**src/rtl/pwm_ramp_sequencer_if.sv**
```systemverilog
// Purpose: bundles the run request, ramp configuration, driver status and
//          driver configuration signals shared by pwm_ramp_sequencer and
//          the PWM driver it supervises.
// Signals:
//   ENABLE, TARGET_PWM, RAMP_STEP, RAMP_CYCLES, BBM_CFG, PRESCALER_CFG,
//   RETRY_LIMIT                 - run request and configuration (to sequencer)
//   CYCLE, FAULT_DETECT, LIMIT_PWM - driver status (to sequencer)
//   DRV_RESET_n, PWM, BREAK_BEFORE_MAKE, PRESCALER - driver control (from sequencer)
//   STATE, READY, LOCKOUT       - sequencer status (from sequencer)
// Modports: master = sequencer side, slave = driver/host side.
interface pwm_ramp_sequencer_if;
   logic       ENABLE;
   logic [7:0] TARGET_PWM;
   logic [3:0] RAMP_STEP;
   logic [3:0] RAMP_CYCLES;
   logic [3:0] BBM_CFG;
   logic [2:0] PRESCALER_CFG;
   logic [1:0] RETRY_LIMIT;
   logic       CYCLE;
   logic       FAULT_DETECT;
   logic [7:0] LIMIT_PWM;
   logic       DRV_RESET_n;
   logic [7:0] PWM;
   logic [3:0] BREAK_BEFORE_MAKE;
   logic [2:0] PRESCALER;
   logic [2:0] STATE;
   logic       READY;
   logic       LOCKOUT;

   modport master (
      input  ENABLE, TARGET_PWM, RAMP_STEP, RAMP_CYCLES, BBM_CFG, PRESCALER_CFG,
             RETRY_LIMIT, CYCLE, FAULT_DETECT, LIMIT_PWM,
      output DRV_RESET_n, PWM, BREAK_BEFORE_MAKE, PRESCALER, STATE, READY, LOCKOUT
   );

   modport slave (
      output ENABLE, TARGET_PWM, RAMP_STEP, RAMP_CYCLES, BBM_CFG, PRESCALER_CFG,
             RETRY_LIMIT, CYCLE, FAULT_DETECT, LIMIT_PWM,
      input  DRV_RESET_n, PWM, BREAK_BEFORE_MAKE, PRESCALER, STATE, READY, LOCKOUT
   );
endinterface

```
**src/rtl/pwm_ramp_sequencer.sv**
```systemverilog
// Purpose: soft-start / fault-retry supervisor for a PWM driver. Ramps the
//          duty toward TARGET_PWM in steps paced by the driver's CYCLE pulse,
//          folds back on I/V limit events, and retries a faulted driver up to
//          RETRY_LIMIT times before locking out.
// Ports:
//   CLK      - clock, rising edge
//   RESET_n  - synchronous active-low reset
//   bus      - pwm_ramp_sequencer_if.master (config/status in, driver control out)
// Parameters:
//   RETRY_WAIT - CLK cycles the driver is held in reset between retries
module pwm_ramp_sequencer #(
   parameter int unsigned RETRY_WAIT = 16
) (
   input logic                  CLK,
   input logic                  RESET_n,
   pwm_ramp_sequencer_if.master bus
);

   localparam int unsigned WAIT_W    = (RETRY_WAIT > 1) ? $clog2(RETRY_WAIT) : 1;
   localparam int unsigned WAIT_LAST = (RETRY_WAIT > 0) ? RETRY_WAIT - 1 : 0;
   localparam int unsigned RUN_W     = 4;

   typedef enum logic [2:0] {
      S_IDLE  = 3'd0,
      S_RAMP  = 3'd1,
      S_RUN   = 3'd2,
      S_FAULT = 3'd3,
      S_RETRY = 3'd4,
      S_LOCK  = 3'd5
   } state_t;

   state_t              state_q, state_d;
   logic [7:0]          pwm_q, pwm_d;
   logic                drv_q, drv_d;
   logic [3:0]          bbm_q, bbm_d;
   logic [2:0]          presc_q, presc_d;
   logic                ready_q, lockout_q;
   logic [3:0]          ramp_cnt_q, ramp_cnt_d;
   logic [RUN_W-1:0]    run_cnt_q, run_cnt_d;
   logic [1:0]          retry_q, retry_d;
   logic [WAIT_W-1:0]   wait_q, wait_d;

   // Zero-valued step/cycle settings behave as 1
   logic [3:0] eff_step, eff_cycles;
   logic [4:0] ramp_cnt_inc;
   logic       ramp_hit;
   logic [8:0] ramp_sum;
   logic [7:0] ramp_pwm;

   assign eff_step     = (bus.RAMP_STEP   == 4'd0) ? 4'd1 : bus.RAMP_STEP;
   assign eff_cycles   = (bus.RAMP_CYCLES == 4'd0) ? 4'd1 : bus.RAMP_CYCLES;
   assign ramp_cnt_inc = 5'(ramp_cnt_q) + 5'd1;
   assign ramp_hit     = (ramp_cnt_inc == 5'(eff_cycles));
   // 9-bit sum so a large step near 255 saturates at the target instead of wrapping
   assign ramp_sum     = 9'(pwm_q) + 9'(eff_step);
   assign ramp_pwm     = (ramp_sum > 9'(bus.TARGET_PWM)) ? bus.TARGET_PWM : ramp_sum[7:0];

   // State and output registers
   always_ff @(posedge CLK) begin
      if (!RESET_n) begin
         state_q    <= S_IDLE;
         pwm_q      <= 8'd0;
         drv_q      <= 1'b0;
         bbm_q      <= 4'hF;
         presc_q    <= 3'd0;
         ready_q    <= 1'b0;
         lockout_q  <= 1'b0;
         ramp_cnt_q <= 4'd0;
         run_cnt_q  <= '0;
         retry_q    <= 2'd0;
         wait_q     <= '0;
      end else begin
         state_q    <= state_d;
         pwm_q      <= pwm_d;
         drv_q      <= drv_d;
         bbm_q      <= bbm_d;
         presc_q    <= presc_d;
         ready_q    <= (state_d == S_RUN);
         lockout_q  <= (state_d == S_LOCK);
         ramp_cnt_q <= ramp_cnt_d;
         run_cnt_q  <= run_cnt_d;
         retry_q    <= retry_d;
         wait_q     <= wait_d;
      end
   end

   // Next-state and next-output logic; priority is
   // ENABLE low > fault > limit fold-back > target decrease > ramp step
   always_comb begin
      state_d    = state_q;
      pwm_d      = pwm_q;
      drv_d      = drv_q;
      bbm_d      = bbm_q;
      presc_d    = presc_q;
      ramp_cnt_d = ramp_cnt_q;
      run_cnt_d  = run_cnt_q;
      retry_d    = retry_q;
      wait_d     = wait_q;

      case (state_q)
         S_IDLE: begin
            pwm_d   = 8'd0;
            drv_d   = 1'b0;
            retry_d = 2'd0;
            bbm_d   = bus.BBM_CFG;
            presc_d = bus.PRESCALER_CFG;
            if (bus.ENABLE) begin
               state_d    = S_RAMP;
               drv_d      = 1'b1;
               ramp_cnt_d = 4'd0;
            end
         end

         S_RAMP, S_RUN: begin
            if (!bus.ENABLE) begin
               state_d = S_IDLE;
               pwm_d   = 8'd0;
               drv_d   = 1'b0;
            end else if (bus.FAULT_DETECT) begin
               state_d = S_FAULT;
               pwm_d   = 8'd0;
            end else if (bus.CYCLE && (bus.LIMIT_PWM < pwm_q)) begin
               state_d    = S_RAMP;
               pwm_d      = bus.LIMIT_PWM;
               ramp_cnt_d = 4'd0;
            end else if (bus.TARGET_PWM < pwm_q) begin
               pwm_d = bus.TARGET_PWM;
            end else if (state_q == S_RUN) begin
               if (bus.TARGET_PWM > pwm_q) begin
                  state_d    = S_RAMP;
                  ramp_cnt_d = 4'd0;
               end
            end else if (bus.TARGET_PWM == pwm_q) begin
               state_d = S_RUN;
            end else if (bus.CYCLE) begin
               if (ramp_hit) begin
                  pwm_d      = ramp_pwm;
                  ramp_cnt_d = 4'd0;
               end else begin
                  ramp_cnt_d = ramp_cnt_inc[3:0];
               end
            end
         end

         // Single-clock decision point between another retry and lockout
         S_FAULT: begin
            if (!bus.ENABLE) begin
               state_d = S_IDLE;
               pwm_d   = 8'd0;
               drv_d   = 1'b0;
            end else if (retry_q == bus.RETRY_LIMIT) begin
               state_d = S_LOCK;
               pwm_d   = 8'd0;
               drv_d   = 1'b0;
            end else begin
               state_d = S_RETRY;
               retry_d = retry_q + 2'd1;
               drv_d   = 1'b0;
               wait_d  = '0;
            end
         end

         // Driver held in reset for RETRY_WAIT clocks, then a fresh ramp from 0
         S_RETRY: begin
            if (!bus.ENABLE) begin
               state_d = S_IDLE;
               pwm_d   = 8'd0;
               drv_d   = 1'b0;
            end else if (wait_q == WAIT_W'(WAIT_LAST)) begin
               state_d    = S_RAMP;
               drv_d      = 1'b1;
               pwm_d      = 8'd0;
               ramp_cnt_d = 4'd0;
            end else begin
               wait_d = wait_q + WAIT_W'(1);
            end
         end

         S_LOCK: begin
            pwm_d = 8'd0;
            drv_d = 1'b0;
            if (!bus.ENABLE) state_d = S_IDLE;
         end

         default: begin
            state_d = S_IDLE;
            pwm_d   = 8'd0;
            drv_d   = 1'b0;
         end
      endcase

      // Sustained healthy running forgives earlier retries
      if (state_d != S_RUN) begin
         run_cnt_d = '0;
      end else if ((state_q == S_RUN) && bus.CYCLE) begin
         if (run_cnt_q == RUN_W'(15)) begin
            run_cnt_d = '0;
            retry_d   = 2'd0;
         end else begin
            run_cnt_d = run_cnt_q + RUN_W'(1);
         end
      end
   end

   assign bus.STATE             = state_q;
   assign bus.PWM               = pwm_q;
   assign bus.DRV_RESET_n       = drv_q;
   assign bus.BREAK_BEFORE_MAKE = bbm_q;
   assign bus.PRESCALER         = presc_q;
   assign bus.READY             = ready_q;
   assign bus.LOCKOUT           = lockout_q;

endmodule

```
**src/flat_wrapper.sv**
```systemverilog
// flat-port wrapper written by rule: the top's interface ports become plain ports
module pwm_ramp_sequencer_flat 
#(
   parameter int unsigned RETRY_WAIT = 16
)
  (CLK, RESET_n, bus_ENABLE, bus_TARGET_PWM, bus_RAMP_STEP, bus_RAMP_CYCLES, bus_BBM_CFG, bus_PRESCALER_CFG, bus_RETRY_LIMIT, bus_CYCLE, bus_FAULT_DETECT, bus_LIMIT_PWM, bus_DRV_RESET_n, bus_PWM, bus_BREAK_BEFORE_MAKE, bus_PRESCALER, bus_STATE, bus_READY, bus_LOCKOUT);
  pwm_ramp_sequencer_if bus_i ();
  input logic CLK;
  input logic RESET_n;
  input wire logic [$bits(bus_i.ENABLE)-1:0] bus_ENABLE;
  input wire logic [$bits(bus_i.TARGET_PWM)-1:0] bus_TARGET_PWM;
  input wire logic [$bits(bus_i.RAMP_STEP)-1:0] bus_RAMP_STEP;
  input wire logic [$bits(bus_i.RAMP_CYCLES)-1:0] bus_RAMP_CYCLES;
  input wire logic [$bits(bus_i.BBM_CFG)-1:0] bus_BBM_CFG;
  input wire logic [$bits(bus_i.PRESCALER_CFG)-1:0] bus_PRESCALER_CFG;
  input wire logic [$bits(bus_i.RETRY_LIMIT)-1:0] bus_RETRY_LIMIT;
  input wire logic [$bits(bus_i.CYCLE)-1:0] bus_CYCLE;
  input wire logic [$bits(bus_i.FAULT_DETECT)-1:0] bus_FAULT_DETECT;
  input wire logic [$bits(bus_i.LIMIT_PWM)-1:0] bus_LIMIT_PWM;
  output wire logic [$bits(bus_i.DRV_RESET_n)-1:0] bus_DRV_RESET_n;
  output wire logic [$bits(bus_i.PWM)-1:0] bus_PWM;
  output wire logic [$bits(bus_i.BREAK_BEFORE_MAKE)-1:0] bus_BREAK_BEFORE_MAKE;
  output wire logic [$bits(bus_i.PRESCALER)-1:0] bus_PRESCALER;
  output wire logic [$bits(bus_i.STATE)-1:0] bus_STATE;
  output wire logic [$bits(bus_i.READY)-1:0] bus_READY;
  output wire logic [$bits(bus_i.LOCKOUT)-1:0] bus_LOCKOUT;
  assign bus_i.ENABLE = bus_ENABLE;
  assign bus_i.TARGET_PWM = bus_TARGET_PWM;
  assign bus_i.RAMP_STEP = bus_RAMP_STEP;
  assign bus_i.RAMP_CYCLES = bus_RAMP_CYCLES;
  assign bus_i.BBM_CFG = bus_BBM_CFG;
  assign bus_i.PRESCALER_CFG = bus_PRESCALER_CFG;
  assign bus_i.RETRY_LIMIT = bus_RETRY_LIMIT;
  assign bus_i.CYCLE = bus_CYCLE;
  assign bus_i.FAULT_DETECT = bus_FAULT_DETECT;
  assign bus_i.LIMIT_PWM = bus_LIMIT_PWM;
  assign bus_DRV_RESET_n = bus_i.DRV_RESET_n;
  assign bus_PWM = bus_i.PWM;
  assign bus_BREAK_BEFORE_MAKE = bus_i.BREAK_BEFORE_MAKE;
  assign bus_PRESCALER = bus_i.PRESCALER;
  assign bus_STATE = bus_i.STATE;
  assign bus_READY = bus_i.READY;
  assign bus_LOCKOUT = bus_i.LOCKOUT;
  pwm_ramp_sequencer #(.RETRY_WAIT(RETRY_WAIT)) u_core (.CLK(CLK), .RESET_n(RESET_n), .bus(bus_i));
endmodule
```
**config.mk**
```make
export PLATFORM = ihp-sg13g2
export DESIGN_NAME = pwm_ramp_sequencer_flat
export DESIGN_NICKNAME = d
export VERILOG_FILES = /design/src/rtl/pwm_ramp_sequencer_if.sv /design/src/rtl/pwm_ramp_sequencer.sv /design/src/flat_wrapper.sv
export SDC_FILE = /design/constraint.sdc
export NUM_CORES = 1
export LEC_CHECK = 0
export BUFFER_PORTS_ARGS = -buffer_cell sg13g2_buf_4
export CORE_ASPECT_RATIO = 1.75
export CORE_MARGIN = 20
export CORE_UTILIZATION = 35
export CTS_BUF_LIST = sg13g2_buf_8
export CTS_CLUSTER_DIAMETER = 40
export CTS_CLUSTER_SIZE = 7
export DETAILED_ROUTE_END_ITERATION = 16
export GPL_TIMING_DRIVEN = 1
export PLACE_DENSITY = 0.63
export SLEW_MARGIN = 10
export SYNTH_ARGS = -nofsm -noshare
export SYNTH_HDL_FRONTEND = slang
export SYNTH_SLANG_ARGS = --single-unit
```
**constraint.sdc**
```tcl
create_clock -name CLK -period 1.9 [get_ports CLK]
set_input_delay 0.285 -clock CLK [delete_from_list [all_inputs] [get_ports CLK]]
set_output_delay 0.285 -clock CLK [all_outputs]
set_load 0.01 [all_outputs]
```
**After elaboration in Yosys (flattened, before gate mapping)**

Cells that the tools add are included.

- Multiply operators: 0
- Divide/modulo/power cells: 0
- Shift operators: 0
- Equal/unequal tests: 32
- Reduce and logical (&&, ||, !) cells: 13
- Order comparisons: 4
- Bitwise logic cells: 1
- Multiplexer cells: 60
- Add/sub/neg operators: 5

Operator list:

| kind | count |
|---|---|
| 2-to-1 mux 8 bit | 13 |
| 2-to-1 mux 4 bit | 19 |
| 2-to-1 mux 3 bit | 12 |
| case mux 8 bit (3 select lines) | 1 |
| != test 6 x 4 -> 1 bit (second input constant) | 3 |
| less-than comparator 8 bit | 2 |
| != test 2 bit (second input constant) | 8 |
| case mux 3 bit (5 select lines) | 1 |
| != test 3 x 2 -> 1 bit (second input constant) | 4 |
| case mux 4 bit (3 select lines) | 1 |
| 2-to-1 mux 2 bit | 5 |
| AND reduction 10 bit | 1 |
| adder 8 x 4 -> 9 bit | 1 |
| equality test 3 x 2 -> 1 bit (second input constant) | 3 |
| equality test 3 bit (second input constant) | 3 |
| > comparator 9 x 8 -> 1 bit | 1 |
| adder 4 x 1 -> 4 bit (second input constant) | 2 |
| equality test 4 bit (second input constant) | 2 |
| equality test 8 bit | 1 |
| > comparator 8 bit | 1 |
| zero test 4 bit | 2 |
| != test 4 x 2 -> 1 bit (second input constant) | 2 |
| case mux 4 bit (2 select lines) | 1 |
| != test 6 x 3 -> 1 bit (second input constant) | 1 |
| other kinds (19) | 25 |

- Input bits: 38
- Memory bits (read-only): 0
- Logic and storage cells: 126
- Bits in writable memories: 0
- Register bits: 35
- Memories kept: 0
- Bits in latches: 0
- Output and inout bits: 21

**Logic depth before layout (Yosys ltp)**

Gate-level depths: netlist of run 1.

- Word-level depth: 14
- Gate-level depth with buffers: 12
- Gate-level depth less buffers: 9

**Worst setup path before layout of run 1**

No wires, ideal clock.

- Kind: input -> register
- Start: input bus_RAMP_STEP[2]
- End: register u_core.pwm_q[4], in the netlist u_core.bus.PWM[4]
- Stages on the path: 12
- Data arrival time: 1597 ps
- Path slack: 183 ps
- Path buffers: 3
- Setup time: 121 ps
- Required time: 1779 ps
- Cell sequence: buf_4 > or2_1 > o21ai_1 > a221oi_1 > buf_2 > or2_2 > xnor2_1 > a221oi_1 > or3_2 > buf_2 > and4_1 > nand3b_1

- Word-level cells in the longest chain between the ends: 14

Ends and longest elaborated chain:

| element | line | RTL |
|---|---|---|
| from (decl) | flat_wrapper.sv:12 | `input wire logic [$bits(bus_i.RAMP_STEP)-1:0] bus_RAMP_STEP;` |
| zero test 4 bit | pwm_ramp_sequencer.sv:50 | `assign eff_step = (bus.RAMP_STEP == 4'd0) ? 4'd1 : bus.RAMP_STEP;` |
| 2-to-1 mux 4 bit (*) | pwm_ramp_sequencer.sv:50 |  |
| adder 8 x 4 -> 9 bit (*) | pwm_ramp_sequencer.sv:55 | `assign ramp_sum = 9'(pwm_q) + 9'(eff_step);` |
| > comparator 9 x 8 -> 1 bit | pwm_ramp_sequencer.sv:56 | `assign ramp_pwm = (ramp_sum > 9'(bus.TARGET_PWM)) ? bus.TARGET_PWM : ramp_sum[7:0];` |
| 2-to-1 mux 8 bit (*) | pwm_ramp_sequencer.sv:56 |  |
| 2-to-1 mux 8 bit (*) | pwm_ramp_sequencer.sv:136 | `if (ramp_hit) begin` |
| 2-to-1 mux 8 bit (*) | pwm_ramp_sequencer.sv:135 | `end else if (bus.CYCLE) begin` |
| 2-to-1 mux 8 bit (*) | pwm_ramp_sequencer.sv:133 | `end else if (bus.TARGET_PWM == pwm_q) begin` |
| 2-to-1 mux 8 bit (*) | pwm_ramp_sequencer.sv:128 | `end else if (state_q == S_RUN) begin` |
| 2-to-1 mux 8 bit (*) | pwm_ramp_sequencer.sv:126 | `end else if (bus.TARGET_PWM < pwm_q) begin` |
| 2-to-1 mux 8 bit (*) | pwm_ramp_sequencer.sv:122 | `end else if (bus.CYCLE && (bus.LIMIT_PWM < pwm_q)) begin` |
| 2-to-1 mux 8 bit (*) | pwm_ramp_sequencer.sv:119 | `end else if (bus.FAULT_DETECT) begin` |
| 2-to-1 mux 8 bit (*) | pwm_ramp_sequencer.sv:115 | `if (!bus.ENABLE) begin` |
| case mux 8 bit (3 select lines) (*) | pwm_ramp_sequencer.sv:100 | `case (state_q)` |
| to (signal assigned) | pwm_ramp_sequencer.sv:74 | `pwm_q <= pwm_d;` |
| to (decl) | pwm_ramp_sequencer.sv:33 | `logic [7:0] pwm_q, pwm_d;` |

Mark *: on every way between the ends. The rest lies on a longest branch, timed or not. The select of a mux whose other input is x is not followed.
A chain may end at the register's enable or synchronous reset.

**Final worst setup path of run 1**

- Start: register u_core.pwm_q[0], in the netlist u_core.bus.PWM[0]
- End: register u_core.pwm_q[4], in the netlist u_core.bus.PWM[4]

- Word-level cells in the longest chain between the ends: 12
- Elaborated cells on any way between the ends: 21
- Those cells by class: add/sub: 1; order compare: 3; eq/ne: 5; mux: 10; reduce/logical: 2

Ends and longest elaborated chain:

| element | line |
|---|---|
| adder 8 x 4 -> 9 bit | pwm_ramp_sequencer.sv:55 |
| > comparator 9 x 8 -> 1 bit | pwm_ramp_sequencer.sv:56 |
| 2-to-1 mux 8 bit | pwm_ramp_sequencer.sv:56 |
| 2-to-1 mux 8 bit | pwm_ramp_sequencer.sv:136 |
| 2-to-1 mux 8 bit | pwm_ramp_sequencer.sv:135 |
| 2-to-1 mux 8 bit | pwm_ramp_sequencer.sv:133 |
| 2-to-1 mux 8 bit | pwm_ramp_sequencer.sv:128 |
| 2-to-1 mux 8 bit | pwm_ramp_sequencer.sv:126 |
| 2-to-1 mux 8 bit | pwm_ramp_sequencer.sv:122 |
| 2-to-1 mux 8 bit | pwm_ramp_sequencer.sv:119 |
| 2-to-1 mux 8 bit | pwm_ramp_sequencer.sv:115 |
| case mux 8 bit (3 select lines) | pwm_ramp_sequencer.sv:100 |

Parallel ways exist; a longest one is shown, timed or not. The select of a mux whose other input is x is not followed.

==> results.json, run 1 <==
{
  "clock_sinks": 35,
  "critical_path_class": "reg2reg",
  "clk_path_buf_depth": 2,
  "final_util": 0.462,
  "die_w_um": 137,
  "critical_path_required_ns": 1.94,
  "synth-seq-area-share": 0.295,
  "total_power_uw": 1860,
  "dieArea_um2": 28900,
  "drv_cap": 0,
  "ir_drop_mv": 3.62,
  "vias": 3486,
  "worstMarginPinSlew_ns": 0.504,
  "relSlewSlack": 0.799,
  "rrSetupSlack_ns": 0.06,
  "r2r-start": "u_core.bus.PWM[0]",
  "grt.metal3_usage": 0.0813,
  "start_kind": "flop",
  "p_leak_uw": 0.570,
  "antenna_found_initial": 0,
  "ios": 59,
  "firstDrtPassIters": 4,
  "p_int_uw": 1490,
  "min_period_ns": 1.84,
  "max_stage_delay_ns": 0.21,
  "arrival_ns": 1.89,
  "initial_core_util": 0.360,
  "rr_endpoint": "u_core.bus.PWM[4]",
  "cp_slowest_cell": "dfrbpq_2",
  "dp.cells": 568,
  "yosys_warnings": 1,
  "htree_levels": 3,
  "p_sw_uw": 366,
  "min_to": "u_core.bus.PRESCALER[2]",
  "p_sw_frac": 0.197,
  "ys_types": 37,
  "ant_nets": 0,
  "cts_buffers": 9,
  "fin_ws_ns": 0.0551,
  "drive_gt1_frac": 0.171,
  "taps": 0,
  "synth.avg_cell_area_um2": 13.0,
  "hold_buffers": 0,
  "grt_use_metal4": 0.00372,
  "grt_util_metal2": 0.192,
  "cts_tree": "done",
  "synth_seq_cells": 35,
  "preCtsSetupSlack_ns": -0.138,
  "grt_pass1_vias": 3262,
  "crit_fanout": 6,
  "groute.usage.overall": 0.0655,
  "min-delay-start": "bus_PRESCALER_CFG[2]",
  "grt_pass1_wl_um": 21400,
  "antennaDiodeCount": 0,
  "finalNonFillerCells": 602,
  "pwr-share-clk": 0.313,
  "crit_path_cell_trace": "buf_1, xnor2_1, nand4_1, buf_4, o21ai_1, buf_2, nor2b_1, a221oi_1, buf_2, nor4_2, buf_2, buf_1, buf_1, and2_1, o21ai_1, nand3b_1",
  "finalHoldViolations": 0,
  "busiest_layer": "Metal2",
  "hold_class": "in2reg",
  "rsz0062_at_grt": "true",
  "final_nets": 637,
  "holdPathStages": 3,
  "setup_viol": 0,
  "clockRootBuffer": "buf_8",
  "report.final.slew_viol_count": 0,
  "grt_overflow": 0,
  "drt-initial-drc-count": 256,
  "drc": 0,
  "drv_fanout": 0,
  "grt_max_degree": 9,
  "synth_area_um2": 5810,
  "rr_worst_depth": 16,
  "rows": 44,
  "area.growth.synth_to_final_pct": 28.4,
  "status": "finished clean",
  "end_kind": "flop",
  "clk_pin_slew_ns": 0.03,
  "nFillCells": 1064,
  "core_um2": 16100,
  "finalCritPeriodShare": 0.971,
  "hpwl_um": 11400,
  "wl_per_cell_um": 22.8,
  "wl_um": 13700,
  "fp.dieH_um": 210,
  "synthCells": 447,
  "vias_per_cell": 5.79,
  "fmax_ghz": 0.542,
  "port_buffers": 58,
  "gp_congestion": 0.535,
  "p_per_area_nw_per_um2": 250,
  "insertion_delay_ns": 0.17,
  "seq_power_share": 0.550,
  "fin_worst_skew_ns": 0.00423,
  "p_comb_frac": 0.136
}
==> per-stage QoR <==
stage / TNS [ns] / instance area [µm²] / hold slack (ns)
3_3_place_gp: -0.410 / 7000 / 0.274
5_1_grt: -0.257 / 7450 / 0.276
4_1_cts: 0 / 7270 / 0.272
2_1_floorplan: 0 / 6050 / 0.264
6_report: 0 / 7450 / 0.284
3_5_place_dp: -0.767 / 7000 / 0.281
==> worst max path at each step <==
stage | from | end | slack [ns]
2_1_floorplan | bus_RAMP_STEP[2] | u_core.bus.PWM[4] | 0.18
3_3_place_gp | u_core.bus.PWM[1] | u_core.bus.PWM[4] | -0.09
3_5_place_dp | u_core.bus.PWM[1] | u_core.bus.PWM[4] | -0.14
4_1_cts | u_core.bus.PWM[1] | u_core.bus.PWM[4] | 0.002
5_1_grt | u_core.bus.PWM[0] | u_core.bus.PWM[4] | -0.06
6_report | u_core.bus.PWM[0] | u_core.bus.PWM[4] | 0.06
==> sequential cells by signal, summed over array words and instances (netlist names) <==
register / cells
u_core.bus.PWM: 8
u_core.bus.BREAK_BEFORE_MAKE: 4
u_core.ramp_cnt_q: 4
u_core.run_cnt_q: 4
u_core.wait_q: 4
u_core.bus.PRESCALER: 3
u_core.bus.STATE: 3
u_core.retry_q: 2
u_core.bus.DRV_RESET_n: 1
u_core.bus.LOCKOUT: 1
u_core.bus.READY: 1
==> cell usage after synthesis <==
cell type / number / share of area
nand2_1: 41 / 0.051
o21ai_1: 39 / 0.061
nor2_1: 38 / 0.048
dfrbpq_1: 35 / 0.30
a21oi_1: 33 / 0.052
inv_1: 27 / 0.025
nor2b_1: 21 / 0.033
xnor2_1: 20 / 0.050
nand3_1: 18 / 0.028
and2_1: 17 / 0.027
nor3_1: 17 / 0.027
nand2b_1: 16 / 0.025
a22oi_1: 12 / 0.022
buf_1: 12 / 0.015
nand4_1: 10 / 0.019
buf_4: 9 / 0.023
nand3b_1: 9 / 0.020
a21o_1: 8 / 0.018
a221oi_1: 8 / 0.020
buf_2: 8 / 0.013
or3_1: 7 / 0.015
xor2_1: 6 / 0.015
and4_1: 5 / 0.013
mux2_1: 5 / 0.016
nor4_1: 5 / 0.0094
a21oi_2: 3 / 0.0075
and3_1: 3 / 0.0066
or2_1: 3 / 0.0047
buf_16: 2 / 0.016
buf_8: 2 / 0.0081
nor4_2: 2 / 0.0075
and2_2: 1 / 0.0019
nor3_2: 1 / 0.0028
or2_2: 1 / 0.0019
or3_2: 1 / 0.0025
or4_1: 1 / 0.0025
tiehi: 1 / 0.0013
==> metal layers <==
layer	wire (µm)	share of wire	vias up
Metal2	7930	0.58	1525
Metal1	-	-	1843
Metal3	4970	0.36	118
Metal5	0	0	-
Metal4	845	0.061	0
==> cell families (layout without fill, tap and decap cells) <==
family,Yosys count,in the layout,share of synthesized area
AOI/OAI and AO/OA,103,103,0.180
xor gates and xnor gates,26,26,0.0650
buffers and inverters,60,181,0.0991
DFF,35,35,0.295
muxes,5,5,0.0156
other,1,35,0.00125
and+or+nand+nor,217,217,0.344
==> placed cells by master, fill, tap and decap left out, drive strengths merged <==
master	Yosys	final
or3	8	8
nand2	41	41
nor2b	21	21
dfrbpq	35	35
buf	33	149
mux2	5	5
or2	4	4
and3	3	3
a21oi	36	36
inv	27	32
xnor2	20	20
nor3	18	18
nand3	18	18
nand2b	16	16
nand3b	9	9
and2	18	18
xor2	6	6
nor2	38	38
a22oi	12	12
or4	1	1
and4	5	5
tiehi	1	35
a21o	8	8
nor4	7	7
a221oi	8	8
o21ai	39	39
nand4	10	10
==> worst max-delay path, delay by kind of cell (launching register included) <==
family	cells	cell delay, ns
buffers and inverters	7	0.70
AND/OR/NAND/NOR	5	0.37
AO/OA/AOI/OAI	3	0.31
flip-flops	1	0.21
XOR/XNOR	1	0.10
==> power by group through the flow <==
stage / logic (µW) / registers, µW / clock network, µW
2_1_floorplan: 140 / 1030 / 0
3_3_place_gp: 245 / 1030 / 0
3_5_place_dp: 250 / 1030 / 0
4_1_cts: 251 / 1020 / 599
5_1_grt: 282 / 1030 / 629
6_report: 254 / 1020 / 583
==> cell type report <==
cell class | instances | area [µm²] | share of cell area
clock inverter | 5 | 27.2 | 0.00365
sequential | 35 | 1720 | 0.231
clock buffer | 9 | 212 | 0.0285
inverter | 27 | 147 | 0.0197
tie | 35 | 254 | 0.0341
timing repair buffer | 140 | 1550 | 0.209
multi-input combinational | 351 | 3540 | 0.475
==> timing repair <==
| action | 4_1_cts | 5_1_grt |
|---|---|---|
| hold endpoints to repair | 0 | 0 |
| setup buffers | 4 | 16 |
| pin swaps | 4 | 26 |
| setup endpoints to repair | 7 | 12 |
| resized for setup | 2 | 13 |
(Power assumes the default switching activity.)
==> run 2: changes to the inputs <==
CORE_UTILIZATION = 60   (was 35)
PLACE_DENSITY = 0.94   (was 0.63)
==> results.json, run 2 (synthesis results as in run 1) <==
{
  "groute.usage.overall": 0.0967,
  "taps": 0,
  "clock_sinks": 35,
  "worstMarginPinSlew_ns": 0.459,
  "vias_per_cell": 6.27,
  "grt.metal3_usage": 0.110,
  "vias": 3607,
  "critical_path_required_ns": 1.95,
  "firstDrtPassIters": 4,
  "relSlewSlack": 0.817,
  "antennaDiodeCount": 0,
  "status": "finished clean",
  "gp_congestion": 0.511,
  "cts_tree": "done",
  "preCtsSetupSlack_ns": -0.0173,
  "rrSetupSlack_ns": 0.04,
  "wl_per_cell_um": 23.4,
  "mostFrequentLayoutCells": "59 x buf_4, 43 x buf_1, 40 x nand2_1, 39 x o21ai_1, 38 x nor2_1",
  "dieArea_um2": 19500,
  "nFillCells": 414,
  "drt-initial-drc-count": 335,
  "p_leak_uw": 0.176,
  "crit_path_cell_trace": "buf_2, a221oi_1, nor4_2, buf_2, or2_2, xnor2_1, a221oi_1, or3_2, and4_1, nand3b_1",
  "fmax_ghz": 0.537,
  "hpwl_um": 10700,
  "grt_pass1_vias": 3230,
  "insertion_delay_ns": 0.17,
  "busiest_layer": "Metal2",
  "grt_max_degree": 9,
  "total_power_uw": 1840,
  "hold_class": "reg2reg",
  "start_kind": "flop",
  "die_w_um": 114,
  "cp_slowest_cell": "a221oi_1",
  "setup_viol": 0,
  "drive_gt1_frac": 0.163,
  "port_buffers": 58,
  "critical_path_class": "reg2reg",
  "grt_pass1_wl_um": 20900,
  "end_kind": "flop",
  "htree_levels": 3,
  "min_period_ns": 1.86,
  "report.final.slew_viol_count": 0,
  "ant_nets": 0,
  "cts_buffers": 9,
  "ir_drop_mv": 2.68,
  "drv_fanout": 0,
  "drv_cap": 0,
  "ios": 59,
  "grt_util_metal2": 0.288,
  "fp.dieH_um": 170,
  "max_stage_delay_ns": 0.27,
  "final_common_cell": "buf_4",
  "clk_path_buf_depth": 2,
  "hold_buffers": 0,
  "rows": 33,
  "initial_core_util": 0.630,
  "arrival_ns": 1.92,
  "fin_worst_skew_ns": 0.00467,
  "antenna_found_initial": 0,
  "finalHoldViolations": 0,
  "area.growth.synth_to_final_pct": 23.6,
  "final_nets": 610,
  "clk_pin_slew_ns": 0.03,
  "largest_reg_flops": 8,
  "clockRootBuffer": "buf_8",
  "finalCritPeriodShare": 0.981,
  "grt_overflow": 0,
  "crit_fanout": 7,
  "core_um2": 9220,
  "wl_um": 13400,
  "fin_ws_ns": 0.0361,
  "p_per_area_nw_per_um2": 256,
  "drc": 0,
  "grt_use_metal4": 0.00971
}
==> run 2: changes by cell type in the layout (fill, tap and decap cells not counted), sizes merged <==
cell | before | now
buf | 149 | 122
==> run 2: timing repair <==
action                                  4_1_cts  5_1_grt
gates resized for setup                       0       11
endpoints found under the setup margin        0       18
setup buffers                                 0       19
==> run 2: metal layers <==
layer   vias to the layer above  wire, µm
Metal5                        -         2
Metal4                        2      1630
Metal3                      258      4400
Metal2                     1563      7400
Metal1                     1784         -
==> run 2: path summary, 6_finish.rpt <==
check / from / endpoint / cells past startpoint
setup / recovery: u_core.bus.PWM[0] / u_core.bus.PWM[4] / 10
hold / removal: u_core.wait_q[3] / u_core.wait_q[3] / 2
setup reg to reg: u_core.bus.PWM[0] / u_core.bus.PWM[4] / 10
hold reg to reg: u_core.wait_q[3] / u_core.wait_q[3] / 2
==> run 2: final cells by class <==
class	count	area, µm²	area share
clock buffer	9	212	0.0296
tie	35	254	0.0354
multi-input combinational	351	3520	0.490
sequential	35	1720	0.240
clock inverter	5	27.2	0.00379
inverter	27	147	0.0205
timing repair buffer	113	1300	0.181
==> run 2: report_power, final <==
| group | switching (µW) | internal (µW) | total (µW) |
|---|---|---|---|
| logic | 130 | 116 | 246 |
| clock network | 210 | 355 | 565 |
| registers | 9.19 | 1020 | 1030 |
| total | 349 | 1490 | 1840 |
==> run 2: critical path, delay by kind of cell, from the launching register on <==
kind            cells  cell delay (ns)
compound gates      2             0.48
xor+xnor            1             0.11
buf+inv             2             0.22
flops               1             0.22
simple gates        5             0.70
==> run 2: per-stage QoR <==
step | utilization | TNS [ns] | instance area [µm²] | hold slack, ns | instances
6_report | 0.778 | 0 | 7180 | 0.292 | 575
5_1_grt | 0.778 | -0.193 | 7180 | 0.283 | 575
4_1_cts | 0.759 | 0 | 7000 | 0.282 | 557
3_5_place_dp | 0.733 | -0.0379 | 6760 | 0.293 | 543
3_3_place_gp | 0.733 | 0 | 6760 | 0.279 | 543
2_1_floorplan | - | 0 | 6050 | 0.264 | 481
==> run 3: changes to the inputs <==
==> constraint.sdc (replaced) <==
create_clock -name CLK -period 1.9 [get_ports CLK]
set_input_delay 0.38 -clock CLK [delete_from_list [all_inputs] [get_ports CLK]]
set_output_delay 0.38 -clock CLK [all_outputs]
set_load 0.01 [all_outputs]
==> results.json, run 3 (synthesis results as in run 1) <==
{
  "insertion_delay_ns": 0.17,
  "vias_per_cell": 6.35,
  "ant_nets": 0,
  "rr_endpoint": "u_core.bus.PWM[2]",
  "critPathTopFamily": "simple AND/OR/NAND/NOR gates",
  "drv_cap": 0,
  "final_util": 0.792,
  "min_period_ns": 1.83,
  "core_um2": 9220,
  "finalCritPeriodShare": 0.965,
  "htree_levels": 3,
  "ios": 59,
  "hpwl_um": 11000,
  "clockRootBuffer": "buf_8",
  "fmax_ghz": 0.545,
  "crit_fanout": 8,
  "start_kind": "primary input",
  "mostFrequentLayoutCells": "61 x buf_4, 49 x buf_1, 40 x nand2_1, 39 x o21ai_1, 38 x nor2_1",
  "hold_buffers": 0,
  "cp_slowest_cell": "mux2_1",
  "drc": 0,
  "preCtsSetupSlack_ns": -0.0890,
  "holdPathStages": 2,
  "fp.dieH_um": 170,
  "status": "finished clean",
  "grt_max_degree": 9,
  "worstMarginPinSlew_ns": 0.488,
  "critical_path_required_ns": 1.95,
  "p_leak_uw": 0.169,
  "rr_worst_depth": 13,
  "p_per_area_nw_per_um2": 255,
  "rrSetupSlack_ns": 0.10,
  "port_buffers": 58,
  "antennaDiodeCount": 0,
  "grt_overflow": 0,
  "fin_ws_ns": 0.0668,
  "clk_pin_slew_ns": 0.03,
  "critical_path_class": "in2reg",
  "largest_reg_flops": 8,
  "crit_path_cell_trace": "buf_4, xnor2_1, mux2_1, o21ai_1, nor2b_1, a221oi_1, buf_1, nor4_2, buf_2, nand2b_1, nor3_1, nand3b_1",
  "fin_worst_skew_ns": 0.00510,
  "taps": 0,
  "drv_fanout": 0,
  "groute.usage.overall": 0.0991,
  "min_to": "u_core.bus.DRV_RESET_n",
  "firstDrtPassIters": 4,
  "ir_drop_mv": 1.11,
  "wl_per_cell_um": 24.0,
  "end_kind": "flop",
  "gp_congestion": 0.532,
  "drive_gt1_frac": 0.169,
  "clk_path_buf_depth": 2,
  "hold_class": "reg2reg",
  "final_common_cell": "buf_4",
  "initial_core_util": 0.630,
  "wl_um": 14000,
  "final_nets": 620,
  "antenna_found_initial": 0,
  "setup_viol": 0,
  "cts_buffers": 9,
  "min-delay-start": "u_core.bus.DRV_RESET_n",
  "rows": 33,
  "total_power_uw": 1860,
  "cts_tree": "done",
  "finalHoldViolations": 0,
  "vias": 3715,
  "area.growth.synth_to_final_pct": 25.8,
  "grt_pass1_wl_um": 21200,
  "r2r-start": "u_core.bus.PWM[1]",
  "clock_sinks": 35,
  "drt-initial-drc-count": 341,
  "report.final.slew_viol_count": 0,
  "max_stage_delay_ns": 0.21,
  "arrival_ns": 1.88,
  "grt_pass1_vias": 3218,
  "die_w_um": 114,
  "dieArea_um2": 19500,
  "nFillCells": 409,
  "relSlewSlack": 0.805,
  "path_buf_inv": 3
}
## run 3: changes by cell type in the layout (fill, tap and decap cells not counted), sizes merged
cell,previous run,this run
buf,122,132
## run 3: area by class of cell
type                    count  area [µm²]  share of cell area
multi-input cells         351        3540               0.485
repair buffers            123        1400               0.192
clock inverters             5        27.2             0.00373
flip-flops and latches     35        1720               0.235
inverters                  27         147              0.0201
clock buffers               9         212              0.0291
tie cells                  35         254              0.0348
## run 3: through the flow
step / area (µm²) / TNS, ns / instances / hold WS, ns
after global routing: 7300 / -0.117 / 585 / 0.322
after detailed placement: 6880 / -0.409 / 558 / 0.287
after global placement: 6880 / -0.0404 / 558 / 0.276
after CTS: 7120 / 0 / 572 / 0.296
final: 7300 / 0 / 585 / 0.296
after floorplan: 6050 / 0 / 481 / 0.264
## run 3: where the power goes
| part | total [µW] | internal, µW | switching [µW] |
|---|---|---|---|
| Clock | 574 | 355 | 219 |
| Combinational | 258 | 122 | 136 |
| Sequential | 1030 | 1020 | 10.5 |
## run 3: worst max-delay path by stage
stage / from / end / slack [ns] / cells past startpoint
6_report: bus_RAMP_CYCLES[2] / u_core.bus.PWM[3] / 0.07 / 12
5_1_grt: bus_RAMP_CYCLES[2] / u_core.bus.PWM[2] / -0.06 / 12
4_1_cts: u_core.bus.PWM[1] / u_core.bus.PWM[2] / 0.01 / 12
3_5_place_dp: bus_RAMP_STEP[1] / u_core.bus.PWM[2] / -0.09 / 14
3_3_place_gp: bus_TARGET_PWM[5] / u_core.bus.PWM[2] / -0.02 / 13
2_1_floorplan: bus_RAMP_STEP[2] / u_core.bus.PWM[4] / 0.09 / 12
## run 3: worst min-delay path, cell delays in order, from the launching register on
cell and delay (ns):
dfrbpq_1 0.18, a21oi_1 0.05, nor2b_1 0.03
## run 3: metal layers
metal	track usage	wire (µm)
Metal4	0.00874	1720
Metal2	0.298	7790
Metal5	0	3
Metal3	0.111	4530
## run 3: timing repair
item	in CTS	in global routing
setup endpoints to repair	0	16
setup buffers	0	13
resized for setup	0	12
